File: src/rtl/ms_timer_pkg.sv
// Shared types and constants for the millisecond timer scheduler.
package ms_timer_pkg;

  localparam int unsigned DEF_CLK_HZ  = 50_000_000;
  localparam int unsigned DEF_TICK_HZ = 1000;

  typedef enum logic {
    CH_IDLE = 1'b0,
    CH_RUN  = 1'b1
  } ch_state_e;

  // Clock cycles per tick; CLK_HZ must be an integer multiple of TICK_HZ.
  function automatic int unsigned calc_div(input int unsigned clk_hz,
                                           input int unsigned tick_hz);
    return clk_hz / tick_hz;
  endfunction

endpackage

File: src/rtl/tick_prescaler.sv
// Free-running divider producing a one-cycle tick enable every DIV clocks.
module tick_prescaler #(
  parameter  int unsigned DIV = 10,
  localparam int unsigned PW  = $clog2(DIV)
) (
  input  logic          cin,
  input  logic          rst_n,
  input  logic          enable,
  output logic          tick_en,
  output logic [PW-1:0] presc
);

  localparam logic [PW-1:0] LAST = PW'(DIV - 1);

  logic [PW-1:0] presc_d, presc_q;

  // NOTE: combinational blocks assign a default to every output first so no latch is inferred.
  always_comb begin
    presc_d = presc_q;
    if (enable) begin
      presc_d = (presc_q == LAST) ? '0 : presc_q + 1'b1;
    end
  end

  // NOTE: state registers use non-blocking assignments so all flops update together on the edge.
  always_ff @(posedge cin or negedge rst_n) begin
    if (!rst_n) presc_q <= '0;
    else        presc_q <= presc_d;
  end

  assign tick_en = enable && (presc_q == LAST);
  assign presc   = presc_q;

endmodule

File: src/rtl/ms_timer_scheduler.sv
// Shared 1 ms tick plus NCH one-shot/periodic countdown channels with load and cancel.
module ms_timer_scheduler
  import ms_timer_pkg::*;
#(
  parameter  int unsigned CLK_HZ  = DEF_CLK_HZ,
  parameter  int unsigned TICK_HZ = DEF_TICK_HZ,
  parameter  int unsigned NCH     = 4,
  parameter  int unsigned CNT_W   = 16,
  localparam int unsigned CH_W    = $clog2(NCH)
) (
  input  logic             cin,
  input  logic             rst_n,
  input  logic             enable,
  input  logic             load_valid,
  output logic             load_ready,
  input  logic [CH_W-1:0]  load_ch,
  input  logic [CNT_W-1:0] load_ms,
  input  logic             load_periodic,
  input  logic [NCH-1:0]   cancel,
  output logic [NCH-1:0]   active,
  output logic [NCH-1:0]   expired,
  output logic             tick,
  output logic [31:0]      ms_count
);

  localparam int unsigned DIV = calc_div(CLK_HZ, TICK_HZ);
  localparam int unsigned PW  = $clog2(DIV);

  logic          tick_en;
  logic [PW-1:0] presc;
  logic          unused_presc;

  tick_prescaler #(.DIV(DIV)) u_presc (
    .cin     (cin),
    .rst_n   (rst_n),
    .enable  (enable),
    .tick_en (tick_en),
    .presc   (presc)
  );

  // presc is kept visible for debug; nothing downstream consumes it.
  assign unused_presc = ^presc;

  // Holding off loads during tick_en keeps a load and a decrement from ever colliding.
  assign load_ready = !tick_en;

  logic             load_fire;
  logic [CNT_W-1:0] load_val;

  assign load_fire = load_valid && load_ready;
  assign load_val  = (load_ms == '0) ? CNT_W'(1) : load_ms;

  logic        tick_d, tick_q;
  logic [31:0] ms_count_d, ms_count_q;

  always_comb begin
    tick_d     = tick_en;
    ms_count_d = ms_count_q + (tick_en ? 32'd1 : 32'd0);
  end

  always_ff @(posedge cin or negedge rst_n) begin
    if (!rst_n) begin
      tick_q     <= 1'b0;
      ms_count_q <= '0;
    end else begin
      tick_q     <= tick_d;
      ms_count_q <= ms_count_d;
    end
  end

  assign tick     = tick_q;
  assign ms_count = ms_count_q;

  for (genvar i = 0; i < NCH; i++) begin : g_ch
    localparam logic [CH_W-1:0] IDX = CH_W'(i);

    ch_state_e        state_d, state_q;
    logic [CNT_W-1:0] rem_d, rem_q, reload_d, reload_q;
    logic             per_d, per_q, exp_d, exp_q;

    always_comb begin
      state_d  = state_q;
      rem_d    = rem_q;
      reload_d = reload_q;
      per_d    = per_q;
      exp_d    = 1'b0;
      if (load_fire && (load_ch == IDX)) begin
        state_d  = CH_RUN;
        rem_d    = load_val;
        reload_d = load_val;
        per_d    = load_periodic;
      end else if (cancel[i]) begin
        state_d = CH_IDLE;
      end else if (tick_en && (state_q == CH_RUN)) begin
        if (rem_q == CNT_W'(1)) begin
          exp_d = 1'b1;
          if (per_q) rem_d   = reload_q;
          else       state_d = CH_IDLE;
        end else begin
          rem_d = rem_q - 1'b1;
        end
      end
    end

    // NOTE: rem/reload are cleared on reset too so the channel never starts from X in simulation.
    always_ff @(posedge cin or negedge rst_n) begin
      if (!rst_n) begin
        state_q  <= CH_IDLE;
        rem_q    <= '0;
        reload_q <= '0;
        per_q    <= 1'b0;
        exp_q    <= 1'b0;
      end else begin
        state_q  <= state_d;
        rem_q    <= rem_d;
        reload_q <= reload_d;
        per_q    <= per_d;
        exp_q    <= exp_d;
      end
    end

    assign active[i]  = (state_q == CH_RUN);
    assign expired[i] = exp_q;
  end

endmodule

File: config.mk
export PLATFORM = asap7
export DESIGN_NAME = ms_timer_scheduler
export DESIGN_NICKNAME = d
export VERILOG_FILES = /design/src/rtl/ms_timer_pkg.sv /design/src/rtl/tick_prescaler.sv /design/src/rtl/ms_timer_scheduler.sv
export SDC_FILE = /design/constraint.sdc
export NUM_CORES = 1
export LEC_CHECK = 0
export BUFFER_PORTS_ARGS = -buffer_cell BUFx2_ASAP7_75t_R
export CAP_MARGIN = 20
export CORE_AREA = 2 2 20.8 21
export CORNER = TC
export DETAILED_ROUTE_END_ITERATION = 10
export DIE_AREA = 0 0 22.8 23
export GPL_TIMING_DRIVEN = 1
export PLACE_DENSITY = 0.6
export RECOVER_POWER = 100
export SYNTH_ARGS = -nofsm -noshare
export SYNTH_HDL_FRONTEND = slang
export SYNTH_SLANG_ARGS = --single-unit
export TNS_END_PERCENT = 100
File: constraint.sdc
# times in ps, capacitances in fF
create_clock -name cin -period 490 [get_ports cin]
set_clock_uncertainty 5 [all_clocks]
set_input_delay 49 -clock cin [delete_from_list [all_inputs] [get_ports cin]]
set_output_delay 49 -clock cin [all_outputs]
set_load 2 [all_outputs]
# Yosys cells after proc, flatten, opt, wreduce, memory -nomap -nowiden
# Cells that the tools add are included.
# op_classes
n_addsub	6
eq_ne	20
muxes	59
reduce_logical	33
# op_table
op	n
16-bit two-way mux	22
16-bit by 1-bit == test with 1-bit output, second input constant	4
16-bit by 1-bit subtractor with 16-bit output, second input constant	4
1-bit two-way mux	37
32-bit by 1-bit adder with 32-bit output	1
3-bit AND reduction	8
3-bit nonzero test	8
16-bit by 1-bit adder with 16-bit output, second input constant	1
16-bit == test, second input constant	1
16-bit zero test	1
3-bit by 2-bit != test with 1-bit output, second input constant	4
3-bit != test, second input constant	4
1-bit logical AND	10
2-bit by 1-bit != test with 1-bit output, second input constant	4
2-bit nonzero test	4
2-bit == test, second input constant	2
2-bit by 1-bit == test with 1-bit output, second input constant	1
2-bit zero test	1
1-bit zero test	1
# word_totals
regBits	189
input_bits	27
elab_cells	141

# Longest topological paths before layout
# Gate-level depths: netlist of run 1.
# logic_depth
word_depth	7
ltp_mapped	11

# Cells and area by module
# From an unflattened synthesis of run 1, not the netlist that was laid out.
# hier_totals
cells_unflattened	1079
area_unflattened_um2	156.691
# modules_own_cells
mod	n_inst	cells_per_inst	area_per_inst_um2	seq_area_each_um2
ms_timer_scheduler	1	994	144.123	65.581
tick_prescaler	1	85	12.568	6.065

# Worst setup path before layout of run 1
# OpenSTA, ideal clock, no wires.
# synth_timing
kind	reg-to-reg
start	register u_presc.presc_q[8] (netlist: u_presc.presc[8])
end	register ms_count_q[16] (netlist: ms_count[16])
setup_ps	26.5
t_arrival_ps	354.0
setup_slack_ps	104.6
path_stages_with_launch	10
path_cell_list	DFFASRHQNx1 -> OR2x2 -> BUFx3 -> OR5x1 -> OR3x1 -> BUFx6f -> OR4x1 -> BUFx3 -> OR5x1 -> XNOR2x1
# synth_between
elab_chain_cells	4
# synth_rtl
item	line	rtl
start: declaration	tick_prescaler.sv:15	logic [PW-1:0] presc_d, presc_q;
start signal: assignment	tick_prescaler.sv:28	else presc_q <= presc_d;
16-bit == test	tick_prescaler.sv:31	assign tick_en = enable && (presc_q == LAST);
1-bit logical AND	tick_prescaler.sv:31	
1-bit two-way mux	ms_timer_scheduler.sv:58	ms_count_d = ms_count_q + (tick_en ? 32'd1 : 32'd0);
32-bit by 1-bit adder with 32-bit output	ms_timer_scheduler.sv:58	
named net ms_count_d[16]	ms_timer_scheduler.sv:54	logic [31:0] ms_count_d, ms_count_q;
end signal: assignment	ms_timer_scheduler.sv:67	ms_count_q <= ms_count_d;
end: declaration	ms_timer_scheduler.sv:54	
# The timed path passes the listed nets, and every way through them passes these cells.
# A chain may end at the register's enable or synchronous reset.

# Final worst setup path of run 1
# layout_timing
start	register u_presc.presc_q[8] (netlist: u_presc.presc[8])
end	register ms_count_q[30] (netlist: ms_count[30])
# The elaborated chain is that of the path after synthesis.

==> reports/qor.txt, run 1 <==
startpoint types: register
FF-to-FF End: ms_count[30]$_DFF_PN0_
DRT M2 WL: 1340 um
post-layout min period: 456 ps
synthesized area per cell: 0.144 um^2
area grow syn2layout: 13.8%
leakage: 114 nW
critical path required time: 552 ps
post-DP HPWL: 2350 um
row count: 69
initial DRC count: 331
worst min-delay path category: input pin to register
RSZ-0062 raised after global routing: false
CTS tree: built
Port Buffers: 68
clock slew at reported path FFs: 17 ps
Seq/Total Area, Yosys: 0.468
worst reg2reg path startpoint: u_presc.presc[8]$_DFFE_PN0P_
fin crit share: 0.931
first-pass iteration count of the detailed router: 4
share of layout cells above drive strength 1: 0.233
Antenna Cells: 0
die area: 524 um^2
status: complete, but fails checks
Ys Warns: 1
Max Fclk: 2190 MHz
FF-to-FF setup slack: 34 ps
min-delay src: load_ms[9]
slack of the critical path: 33.7 ps
critical path endpoint category: register
initial core utilization: 0.439
Crit Path Max Fanout: 20
pre-CTS WS: 40.0 ps
worst hold slack: 6.98 ps
commonest non-fill, non-tap cells in the layout: DFFASRHQNx1, TIEHIx1, INVx1
Critical Path Slowest Stage Cell: OR4x1
Slew headroom: -0.315
Longest Clk Path Bufs: 2
drt via density: 7.42
VDD IR max: 2.45 mV
max-cap violations: 0
vias in the first global route: 9675
R2R depth: 6
Die W: 22.8 um
Yosys cell types: 36
CTS Buf Count: 17
hold endpoint: g_ch[0].rem_q[9]$_DFFE_PN0P_
Mapped Cells: 1066
pin count of the biggest net entering global routing: 91
Post-CTS Setup Bufs: 0
total core area: 349 um^2
register bit total from synthesis: 189
DRC Markers: 0
Setup TNS Final: 0 ps
post-synthesis cell area: 153 um^2
DR vias: 10.9k
M4 wire len: 248 um
grt total ovfl: 0
first-pass GRT wire length: 5290 um
post-DR wirelength/cell: 2.31 um
Die H: 23 um
Final Slew Violations: 91
Max stage delay on crit path: 103 ps
GP Congestion: 0.560
CP Class: register to register
# setup viols final: 0
Root Buffer: BUFx4
Crit path arrival time: 518 ps
failing checks: slew limit
M3 WL: 1750 um
Post-Route WL: 3400 um
Routed Antenna Nets: 0
Pwr Density: 6660 nW/um^2
I/O pin total: 69
H-tree depth: 4
Crit path top cell by count: OR4x1
hold depth: 3
Cell Chain, Critical Path: OR2x2 -> OR5x1 -> OR3x1 -> OR4x1 -> OR4x1 -> XNOR2x2
Total GRT Usage: 0.0776
nets@finish: 1351
Final Hold Vio Count: 0
Clk Latency, worst-skew pair: 89 ps
clock sink count: 189
Worst-Margin Slew: 421 ps
==> worst max-delay path by stage <==
stage | cells past startpoint | to | start | slack, ps
2_1_floorplan | 9 | ms_count[16]$_DFF_PN0_ | u_presc.presc[8]$_DFFE_PN0P_ | 105
3_3_place_gp | 6 | ms_count[28]$_DFF_PN0_ | u_presc.presc[8]$_DFFE_PN0P_ | 45
3_5_place_dp | 6 | ms_count[28]$_DFF_PN0_ | u_presc.presc[8]$_DFFE_PN0P_ | 40
4_1_cts | 6 | ms_count[30]$_DFF_PN0_ | u_presc.presc[8]$_DFFE_PN0P_ | 37
5_1_grt | 6 | ms_count[30]$_DFF_PN0_ | u_presc.presc[8]$_DFFE_PN0P_ | 24
6_report | 6 | ms_count[30]$_DFF_PN0_ | u_presc.presc[8]$_DFFE_PN0P_ | 34
==> flip-flops by register name, summed over array words and instances, names as in the netlist <==
name,cells
g_ch.reload_q,64
g_ch.rem_q,64
ms_count,32
u_presc.presc,16
g_ch.exp_q,4
g_ch.per_q,4
g_ch.state_q,4
tick,1
==> where the power goes <==
part	total (mW)	switching [mW]	leakage (nW)	internal, mW
logic	0.264	0.129	74.3	0.135
registers	0.523	0.0669	32.5	0.456
clock network	0.374	0.169	7.71	0.205
==> per-layer routing <==
layer  up-vias  global-route usage  part of all wire
M5           0              0.0150             0.019
M7           -                   0                 0
M2        6322               0.179              0.39
M6           0                   0                 0
M3         569               0.164              0.51
M4          74              0.0179             0.073
M1        3984                   -                 -
==> critical path, delay by kind of cell (launching register included) <==
kind / cells / cell delay, ps
xor gates and xnor gates: 1 / 30
DFF: 1 / 73
and+or+nand+nor: 5 / 318
==> kinds of logic after synthesis <==
| group | share of synthesized area |
|---|---|
| DFF | 0.468 |
| AOI/OAI and AO/OA | 0.180 |
| other | 0.000285 |
| xor gates and xnor gates | 0.0727 |
| and+or+nand+nor | 0.207 |
| buffers and inverters | 0.0727 |
==> area by class of cell <==
class,count,area [um^2]
fill,1928,175
sequential,189,71.6
multi-input combinational,665,70.4
tie,189,8.27
timing repair buffer,106,7.81
inverter,156,6.84
clock buffer,26,4.83
tap,138,4.02
clock inverter,6,0.554
==> stage by stage <==
step / power (mW) / cells / utilization / area (um^2)
floorplan: 0.743 / 1254 / - / 161
global placement: 0.790 / 1421 / 0.481 / 168
detailed placement: 0.792 / 1421 / 0.481 / 168
CTS: 1.17 / 1474 / 0.501 / 175
global route: 1.20 / 1475 / 0.499 / 174
finish: 1.16 / 1475 / 0.499 / 174
==> repair_timing <==
action	in CTS	in global routing
resized for setup	0	0
hold buffers	21	1
hold endpoints to repair	126	4
setup endpoints to repair	0	0
==> Yosys cell counts, drive strengths merged <==
cell type,number,area [um^2]
AND2,51,4.46
AND3,91,7.96
AND4,27,2.76
AND5,9,1.05
AO21,118,10.3
AO211,3,0.700
AO22,7,0.919
AO221,17,2.48
AO32,11,1.28
AO33,3,0.437
AOI21,16,1.87
AOI211,7,1.22
AOI22,1,0.146
AOI221,1,0.204
BUF,55,4.30
DFFASRHQN,189,71.6
INV,156,6.84
NAND2,32,2.80
NAND3,5,0.802
NOR2,35,3.06
NOR3,1,0.160
OA21,30,3.06
OA211,10,1.17
OAI21,28,3.27
OAI22,3,0.437
OR2,11,0.962
OR3,40,3.50
OR4,22,2.25
OR5,17,1.98
TIEHI,1,0.0437
XNOR2,62,10.0
XOR2,7,1.12
Power figures use the tool's default switching activity.
==> run 2, diff against run 1 <==
- CTS_BUF_LIST: unset -> BUFx4_ASAP7_75t_R BUFx8_ASAP7_75t_R BUFx16f_ASAP7_75t_R
==> reports/qor.txt, run 2 (same netlist as run 1, synthesis figures left out) <==
Slew headroom: -0.270
initial DRC count: 303
vias in the first global route: 9782
GR Layer Usage M4: 0.0174
grt total ovfl: 0
Setup TNS Final: 0 ps
area grow syn2layout: 16.7%
VDD IR max: 3.25 mV
total core area: 349 um^2
Die H: 23 um
Max Fclk: 2150 MHz
Total GRT Usage: 0.0804
Longest Clk Path Bufs: 2
final non-filler cell area: 179 um^2
share of layout cells above drive strength 1: 0.255
post-DP HPWL: 2350 um
Sw Share: 0.307
leakage: 120 nW
area post-placement: 168 um^2
Routed Antenna Nets: 0
row count: 69
Die W: 22.8 um
CTS tree: built
GR Util M2: 0.190
H-tree depth: 4
Crit path arrival time: 412 ps
DR vias: 11.2k
NetSw: 385 uW
first-pass iteration count of the detailed router: 4
I/O pin total: 69
DRC Markers: 0
# setup viols final: 0
post-DR wirelength/cell: 2.34 um
Final Slew Violations: 89
P_int: 871 uW
GP Congestion: 0.560
max-cap violations: 0
slack of the critical path: 24.1 ps
Root Buffer: BUFx4
pin count of the biggest net entering global routing: 89
clock group share of total power: 0.367
worst min-delay path category: input pin to register
pre-CTS WS: 40.0 ps
fin crit share: 0.951
initial core utilization: 0.439
Comb power frac: 0.216
critical path required time: 436 ps
nets@finish: 1391
most used routing layer: M2
Antenna Cells: 0
first-pass GRT wire length: 5440 um
Pwr Density: 7030 nW/um^2
worst hold slack: 3.66 ps
clock slew at reported path FFs: 18 ps
post-layout min period: 466 ps
RSZ-0062 raised after global routing: false
failing checks: slew limit
status: complete, but fails checks
Crit Path Max Fanout: 10
die area: 524 um^2
startpoint types: register
Final Hold Vio Count: 0
routing usage on M3: 0.166
Clk Latency, worst-skew pair: 112 ps
CTS Buf Count: 17
Worst-Margin Slew: 406 ps
Post-Route WL: 3540 um
drt via density: 7.39
CP Class: register to primary output
Final Power: 1.26 mW
Sequential Power Share: 0.417
clock sink count: 189
Port Buffers: 68
commonest non-fill, non-tap cells in the layout: DFFASRHQNx1, TIEHIx1, INVx1
critical path endpoint category: primary output
-- run 2: cell count changes in the layout (fill, tap and decap cells not counted) --
| cell | before | now |
|---|---|---|
| BUFx16f | 0 | 16 |
| BUFx10 | 19 | 0 |
| BUFx2 | 106 | 144 |
| BUFx4 | 1 | 3 |
| INVx2 | 1 | 4 |
-- run 2: worst paths after layout --
path / startpoint / endpoint / slack [ps] / cells past startpoint
min in group asynchronous: rst_n / g_ch[0].rem_q[6]$_DFFE_PN0P_ / 48 / 5
hold reg to reg: g_ch[1].reload_q[1]$_DFFE_PN0P_ / g_ch[1].reload_q[1]$_DFFE_PN0P_ / 51 / 1
setup reg to reg: u_presc.presc[8]$_DFFE_PN0P_ / ms_count[30]$_DFF_PN0_ / 34 / 6
max in group asynchronous: rst_n / ms_count[15]$_DFF_PN0_ / 280 / 5
hold / removal: load_ms[14] / g_ch[2].reload_q[14]$_DFFE_PN0P_ / 4 / 4
setup / recovery: u_presc.presc[8]$_DFFE_PN0P_ / load_ready / 24 / 5
-- run 2: layer usage --
metal,share of wire,wire (um),vias to the layer above
M1,-,-,4064
M2,0.39,1400,6453
M3,0.50,1790,609
M4,0.082,292,76
M5,0.019,68,0
M6,0,0,0
M7,0,0,-
-- run 2: repair_timing --
action	4_1_cts	5_1_grt
endpoints found under the setup margin	0	0
hold buffers	60	2
hold endpoints to repair	215	2
setup buffers	0	0
-- run 2: power by group through the flow --
stage               logic [mW]  registers, mW  clock network (mW)
CTS                      0.273          0.523               0.468
detailed placement       0.262          0.530                   0
global placement         0.260          0.530                   0
finish                   0.272          0.523               0.461
global route             0.286          0.528               0.482
floorplan                0.222          0.521                   0
-- run 2: cell type report --
cell class                      count  area [um^2]
Inverter                          156         6.84
Sequential cell                   189         71.6
Clock inverter                      9        0.729
Timing Repair Buffer              146         10.7
Tap cell                          138         4.02
Clock buffer                       23         6.14
Fill cell                        1901          170
Tie cell                          189         8.27
Multi-Input combinational cell    665         70.4
-- run 2: stage by stage --
step | cells | utilization
floorplan | 1254 | -
global placement | 1421 | 0.481
detailed placement | 1421 | 0.481
CTS | 1513 | 0.513
global route | 1515 | 0.512
finish | 1515 | 0.512
-- run 2: worst max-delay path: stages (launching register included) --
cell	delay, ps
DFFASRHQNx1	73
OR2x2	41
OR5x1	52
OR3x1	64
BUFx2	45
BUFx2	26
